===== src/rtl/ahb_names_pkg.sv =====
// AHB-Lite encodings shared by the APB-to-AHB bridge.
package ahb_names_pkg;

   // HTRANS transfer types
   typedef enum logic [1:0] {
      HTRANS_IDLE   = 2'b00,
      HTRANS_BUSY   = 2'b01,
      HTRANS_NONSEQ = 2'b10,
      HTRANS_SEQ    = 2'b11
   } htrans_t;

   // HSIZE transfer sizes used on a 32-bit bus
   typedef enum logic [2:0] {
      HSIZE_BYTE = 3'b000,
      HSIZE_HALF = 3'b001,
      HSIZE_WORD = 3'b010
   } hsize_t;

   // HBURST: the bridge only ever issues single transfers
   localparam logic [2:0] HBURST_SINGLE = 3'b000;

endpackage


===== src/rtl/apb_names_pkg.sv =====
// APB-side bridge state and protection mapping.
package apb_names_pkg;

   // Bridge sequencing: APB setup -> AHB address -> AHB data -> APB completion
   typedef enum logic [1:0] {
      ST_IDLE = 2'b00,
      ST_ADDR = 2'b01,
      ST_DATA = 2'b10,
      ST_DONE = 2'b11
   } state_t;

   // APB PPROT -> AHB HPROT: privileged follows pprot[0], data/opcode is the
   // inverse of the APB instruction bit; non-bufferable, non-cacheable.
   function automatic logic [3:0] prot_map(input logic i_priv, input logic i_instr);
      return {1'b0, 1'b0, i_priv, ~i_instr};
   endfunction

endpackage


===== src/rtl/apb2ahb_strb_dec.sv =====
// Decodes an APB write strobe pattern into an aligned AHB size and low address.
module apb2ahb_strb_dec
   import ahb_names_pkg::*;
(
   input  logic         i_write,
   input  logic [3:0]   i_strb,
   output hsize_t       o_hsize,
   output logic [1:0]   o_alo,
   output logic         o_legal
);

   // Only naturally aligned byte, halfword and word patterns are legal writes;
   // reads always fetch the whole aligned word.
   always_comb begin
      o_hsize = HSIZE_WORD;
      o_alo   = 2'b00;
      o_legal = 1'b1;
      if (i_write) begin
         case (i_strb)
            4'b1111: begin
               o_hsize = HSIZE_WORD;
               o_alo   = 2'b00;
            end
            4'b0011: begin
               o_hsize = HSIZE_HALF;
               o_alo   = 2'b00;
            end
            4'b1100: begin
               o_hsize = HSIZE_HALF;
               o_alo   = 2'b10;
            end
            4'b0001: begin
               o_hsize = HSIZE_BYTE;
               o_alo   = 2'b00;
            end
            4'b0010: begin
               o_hsize = HSIZE_BYTE;
               o_alo   = 2'b01;
            end
            4'b0100: begin
               o_hsize = HSIZE_BYTE;
               o_alo   = 2'b10;
            end
            4'b1000: begin
               o_hsize = HSIZE_BYTE;
               o_alo   = 2'b11;
            end
            default: begin
               o_hsize = HSIZE_WORD;
               o_alo   = 2'b00;
               o_legal = 1'b0;
            end
         endcase
      end
   end

endmodule


===== src/rtl/apb2ahb.sv =====
// APB completer to AHB-Lite manager bridge: one APB access becomes one AHB
// SINGLE transfer, with all bus outputs registered.
module apb2ahb
   import ahb_names_pkg::*;
   import apb_names_pkg::*;
#(
   parameter int unsigned ADDR  = 32,
   parameter int unsigned HDATA = 32,
   parameter int unsigned PDATA = 32
) (
   input  logic                 clk,
   input  logic                 reset,
   // APB completer
   input  logic                 psel,
   input  logic                 penable,
   input  logic [ADDR-1:0]      paddr,
   input  logic                 pwrite,
   input  logic [PDATA/8-1:0]   pstrb,
   input  logic [PDATA-1:0]     pwdata,
   input  logic [2:0]           pprot,
   output logic [PDATA-1:0]     prdata,
   output logic                 pready,
   output logic                 pslverr,
   // AHB-Lite manager
   output logic [1:0]           htrans,
   output logic [2:0]           hburst,
   output logic [2:0]           hsize,
   output logic [3:0]           hprot,
   output logic                 hmastlock,
   output logic [ADDR-1:0]      haddr,
   output logic                 hwrite,
   output logic [HDATA-1:0]     hwdata,
   input  logic [HDATA-1:0]     hrdata,
   input  logic                 hready,
   input  logic                 hresp
);

   state_t              r_state;
   htrans_t             r_htrans;
   hsize_t              r_hsize;
   logic [ADDR-1:0]     r_haddr;
   logic                r_hwrite;
   logic [3:0]          r_hprot;
   logic [HDATA-1:0]    r_hwdata;
   logic [PDATA-1:0]    r_wdata;
   logic [PDATA-1:0]    r_prdata;
   logic                r_pready;
   logic                r_pslverr;

   hsize_t              w_hsize;
   logic [1:0]          w_alo;
   logic                w_legal;
   logic                w_setup;
   logic                w_unused;

   // APB setup phase: selected but not yet in the access phase
   assign w_setup = psel & ~penable;

   // The low address bits come from the strobes, and pprot[1] has no AHB
   // counterpart, so those input bits are intentionally dropped.
   assign w_unused = &{1'b0, paddr[1:0], pprot[1]};

   apb2ahb_strb_dec u_strb_dec (
      .i_write (pwrite),
      .i_strb  (pstrb),
      .o_hsize (w_hsize),
      .o_alo   (w_alo),
      .o_legal (w_legal)
   );

   // Bridge sequencer; every bus output is a register updated here.
   // The decoded strobes (size + low address) are what is kept of pstrb.
   always_ff @(posedge clk or posedge reset) begin
      if (reset) begin
         r_state   <= ST_IDLE;
         r_htrans  <= HTRANS_IDLE;
         r_hsize   <= HSIZE_BYTE;
         r_haddr   <= '0;
         r_hwrite  <= 1'b0;
         r_hprot   <= '0;
         r_hwdata  <= '0;
         r_wdata   <= '0;
         r_prdata  <= '0;
         r_pready  <= 1'b0;
         r_pslverr <= 1'b0;
      end else begin
         case (r_state)
            ST_IDLE: begin
               if (w_setup) begin
                  if (w_legal) begin
                     r_wdata  <= pwdata;
                     r_hwrite <= pwrite;
                     r_hsize  <= w_hsize;
                     r_haddr  <= {paddr[ADDR-1:2], w_alo};
                     r_hprot  <= prot_map(pprot[0], pprot[2]);
                     r_htrans <= HTRANS_NONSEQ;
                     r_state  <= ST_ADDR;
                  end else begin
                     // Illegal strobes complete on APB without touching AHB
                     r_prdata  <= '0;
                     r_pready  <= 1'b1;
                     r_pslverr <= 1'b1;
                     r_state   <= ST_DONE;
                  end
               end
            end
            ST_ADDR: begin
               if (hready) begin
                  r_htrans <= HTRANS_IDLE;
                  r_hwdata <= r_wdata;
                  r_state  <= ST_DATA;
               end
            end
            ST_DATA: begin
               // An error's first (hready=0) cycle is simply waited through
               if (hready) begin
                  r_prdata  <= (r_hwrite || hresp) ? '0 : hrdata;
                  r_pslverr <= hresp;
                  r_pready  <= 1'b1;
                  r_state   <= ST_DONE;
               end
            end
            ST_DONE: begin
               r_prdata  <= '0;
               r_pready  <= 1'b0;
               r_pslverr <= 1'b0;
               r_state   <= ST_IDLE;
            end
            default: begin
               r_state <= ST_IDLE;
            end
         endcase
      end
   end

   assign htrans    = r_htrans;
   assign hburst    = HBURST_SINGLE;
   assign hsize     = r_hsize;
   assign hprot     = r_hprot;
   assign hmastlock = 1'b0;
   assign haddr     = r_haddr;
   assign hwrite    = r_hwrite;
   assign hwdata    = r_hwdata;
   assign prdata    = r_prdata;
   assign pready    = r_pready;
   assign pslverr   = r_pslverr;

endmodule


===== config.mk =====
export PLATFORM = ihp-sg13g2
export DESIGN_NAME = apb2ahb
export DESIGN_NICKNAME = d
export VERILOG_FILES = /design/src/rtl/ahb_names_pkg.sv /design/src/rtl/apb_names_pkg.sv /design/src/rtl/apb2ahb_strb_dec.sv /design/src/rtl/apb2ahb.sv
export SDC_FILE = /design/constraint.sdc
export NUM_CORES = 1
export LEC_CHECK = 0
export BUFFER_PORTS_ARGS = -buffer_cell sg13g2_buf_2
export CORE_MARGIN = 22
export CORE_UTILIZATION = 54
export DETAILED_ROUTE_END_ITERATION = 10
export GPL_ROUTABILITY_DRIVEN = 0
export GPL_TIMING_DRIVEN = 0
export PLACE_DENSITY = 0.85
export SLEW_MARGIN = 10
export SYNTH_ARGS = -nofsm -noshare
export SYNTH_HDL_FRONTEND = slang
export SYNTH_SLANG_ARGS = --single-unit

===== constraint.sdc =====
create_clock -name clk -period 5.5 [get_ports clk]
set_input_delay 0.55 -clock clk [delete_from_list [all_inputs] [get_ports clk]]
set_output_delay 0.55 -clock clk [all_outputs]
set_load 0.01 [all_outputs]

==> impl_metrics.yaml <==
clock_network:
  cts_buffer_depth: 3
  htree_num_levels: 5
  tritoncts: "built"
  cts_sinks: 138
  cts-buffers-inserted: 49
  postCtsHoldBufs: 0
  cts_root_buf: "buf_4"
  cts.repair.resized: 0
  clk_latency_ps: 430
  postCtsSetupRepairBufs: 0
  path_clk_slew_ps: 40
grt:
  grt_pass1_vias: 4313
  gr-total-overflow: 0
  grt_pass1_wl_mm: 33.06
  grt_start_max_net_pins: 17
  antenna_found_initial: 0
  grt_util_all_layers_pct: 9.101
worst_setup_path:
  worstSetupPathType: "flop to flop"
  arrival_ps: 2140
  timing.critical_path.mode_cell: "buf_1"
  slowest_delay_ps: 240
  cp_slowest_cell: "buf_1"
  crit_fanout: 8
  reg2reg_depth: 11
  crit_path_end_kind: "flop"
  crit_required_ps: 5810
  start_kind: "flop"
  path_cells: "buf_4 -> buf_1 -> nor2_2 -> nand2_1 -> nor2_1 -> buf_4 -> buf_16 -> buf_1 -> buf_16 -> buf_1 -> mux2_1"
timing:
  drv_slew: 0
  drv_fanout: 1
  worst_slew_pin_slew_ps: 279.8
  setup_tns_ps: 0
  skew_ps: 9.287
  slew_headroom_pct: 88.84
  hold_violations: 0
  fmax_mhz: 545.5
  finalSetupViolCount: 0
  rsz0062_at_grt: "false"
  period_minus_slack_ps: 1833
  final.period_utilization_pct: 33.33
  holdWs_ps: 310.0
synth:
  synth_top_cell_by_area: "dfrbpq_1"
  synth_commonest_cells: "138 x dfrbpq_1, 99 x mux2_1, 35 x and2_1"
  synth-seq-cells: 138
  synth_top_flop_cell: "dfrbpq_1"
  postSynthCellCount: 384
  synthMostInstantiatedCell: "dfrbpq_1"
  ys_warn_count: 1
  yosysTopAreaCellShare_pct: 66.66
  ys_types: 29
  syn_avg_cell_area_um2: 26.41
  syn-cell-area_um2: 10140
  seq_area_frac_synth_pct: 66.66
  synth_area_leaders: "dfrbpq_1 67%, mux2_1 18%, a21o_1 4.3%, and2_1 3.1%, buf_4 1.1%"
run_status:
  violations: "fanout limit"
  status: "finished with violations"
pwr:
  powerDensity_nw_per_um2: 273.9
  ir_worst_vdd_mv: 1.689
  power_leakage_nw: 441.8
final_layout:
  layout.nets: 804
  diodes: 0
  syn_to_final_growth_pct: 31.27
  drive_gt1_share_pct: 40.17
die:
  core_area_um2: 18620
  die_x_um: 181.1
  dieArea_um2: 32780
  io_pins: 222
  start_util_pct: 54.48
  die_h_um: 181.1
  nWellTaps: 0
  rows: 36
routing:
  postRouteAntennaNets: 0
  wl_per_cell_um: 31.79
  routed_wl_mm: 22.32
  firstDrtPassIters: 4
  drc: 0
  vias: 3928
  viasPerCell: 5.595
  initialDrtViolationCount: 141
placed_design:
  port_buffers: 210
  dp_hpwl_mm: 17.91
min_path:
  hold_class: "flop to flop"
  hold_depth: 1
flow_run:
  maxCapViolCount: 0
## registers in the layout (all words and copies together), names as in the netlist
name / count
haddr: 32
hprot: 2
hsize: 2
htrans: 1
hwdata: 32
hwrite: 1
prdata: 32
pready: 1
pslverr: 1
r_state: 2
r_wdata: 32
## path summary, 6_finish.rpt
| path | from | to | slack (ps) |
|---|---|---|---|
| min in group asynchronous | reset | r_wdata[12]$_DFFE_PP0P_ | 640 |
| max reg2reg | r_state[1]$_DFFE_PP0P_ | r_wdata[5]$_DFFE_PP0P_ | 3670 |
| min reg2reg | prdata[10]$_DFFE_PP0P_ | prdata[10]$_DFFE_PP0P_ | 310 |
| max in group asynchronous | reset | hwdata[20]$_DFFE_PP0P_ | 4200 |
| max | r_state[1]$_DFFE_PP0P_ | r_wdata[5]$_DFFE_PP0P_ | 3670 |
| min | prdata[10]$_DFFE_PP0P_ | prdata[10]$_DFFE_PP0P_ | 310 |
## critical path, delay by kind of cell (launching register included)
family	cells	cell delay, ps
mux	1	220
buf+inv	7	1040
simple gates	3	280
flops	1	170
## layout make-up
| class | count | area, um^2 |
|---|---|---|
| fill | 779 | 5302 |
| sequential | 138 | 6760 |
| buffer | 28 | 348.4 |
| tie | 8 | 58.06 |
| clock inverter | 10 | 54.43 |
| inverter | 6 | 32.66 |
| timing repair buffer | 252 | 2210 |
| clock buffer | 49 | 856.4 |
| multi-input combinational | 211 | 2994 |
## metal layers
layer	wire length, um	global-route usage (%)
Metal2	12200	23.69
Metal3	9591	13.81
Metal4	520	0.09596
Metal5	1	0
## layout by cell type, fill, tap and decap left out
cell	count
buf_2	216
nor4_1	1
nand3_1	3
xnor2_1	1
and2_2	1
nor2_1	5
nand2_1	2
buf_1	54
nor2b_1	4
nor2b_2	1
a221oi_1	2
mux2_1	99
and2_1	35
a21o_1	34
a22oi_1	2
dfrbpq_1	138
nand3b_1	1
nor3_2	1
o21ai_1	4
or3_1	1
nor2_2	2
buf_16	2
inv_1	16
a21oi_1	5
or2_1	2
nor4_2	2
nand2b_1	3
buf_8	16
buf_4	41
tielo	8
## where the power goes
group / switching [mW] / total, mW / internal [mW]
Sequential: 0.145 / 2.12 / 1.97
Clock: 0.275 / 0.712 / 0.437
Combinational: 0.343 / 0.818 / 0.475
Total: 0.763 / 3.65 / 2.88
## metrics by stage
step	total power [mW]	instances	area [um^2]	util (%)	setup slack, ps
5_1_grt	3.805	702	13310	71.52	3551
4_1_cts	3.675	702	13310	71.52	3676
3_3_place_gp	2.915	601	12100	64.99	1644
3_5_place_dp	2.962	643	12400	66.63	3261
6_report	3.647	702	13310	71.52	3667
2_1_floorplan	2.553	391	10190	-	2386
## kinds of logic (layout without fill, tap and decap cells)
| kind of cell | Yosys count | count (layout) | synth area share (%) |
|---|---|---|---|
| flops | 138 | 138 | 66.66 |
| mux | 99 | 99 | 17.71 |
| simple gates | 64 | 64 | 6.100 |
| compound gates | 47 | 47 | 5.563 |
| buf+inv | 34 | 345 | 3.757 |
| other cells | 1 | 8 | 0.07156 |
| xor+xnor | 1 | 1 | 0.1431 |
No activity file was read; power rests on OpenSTA's default activity.
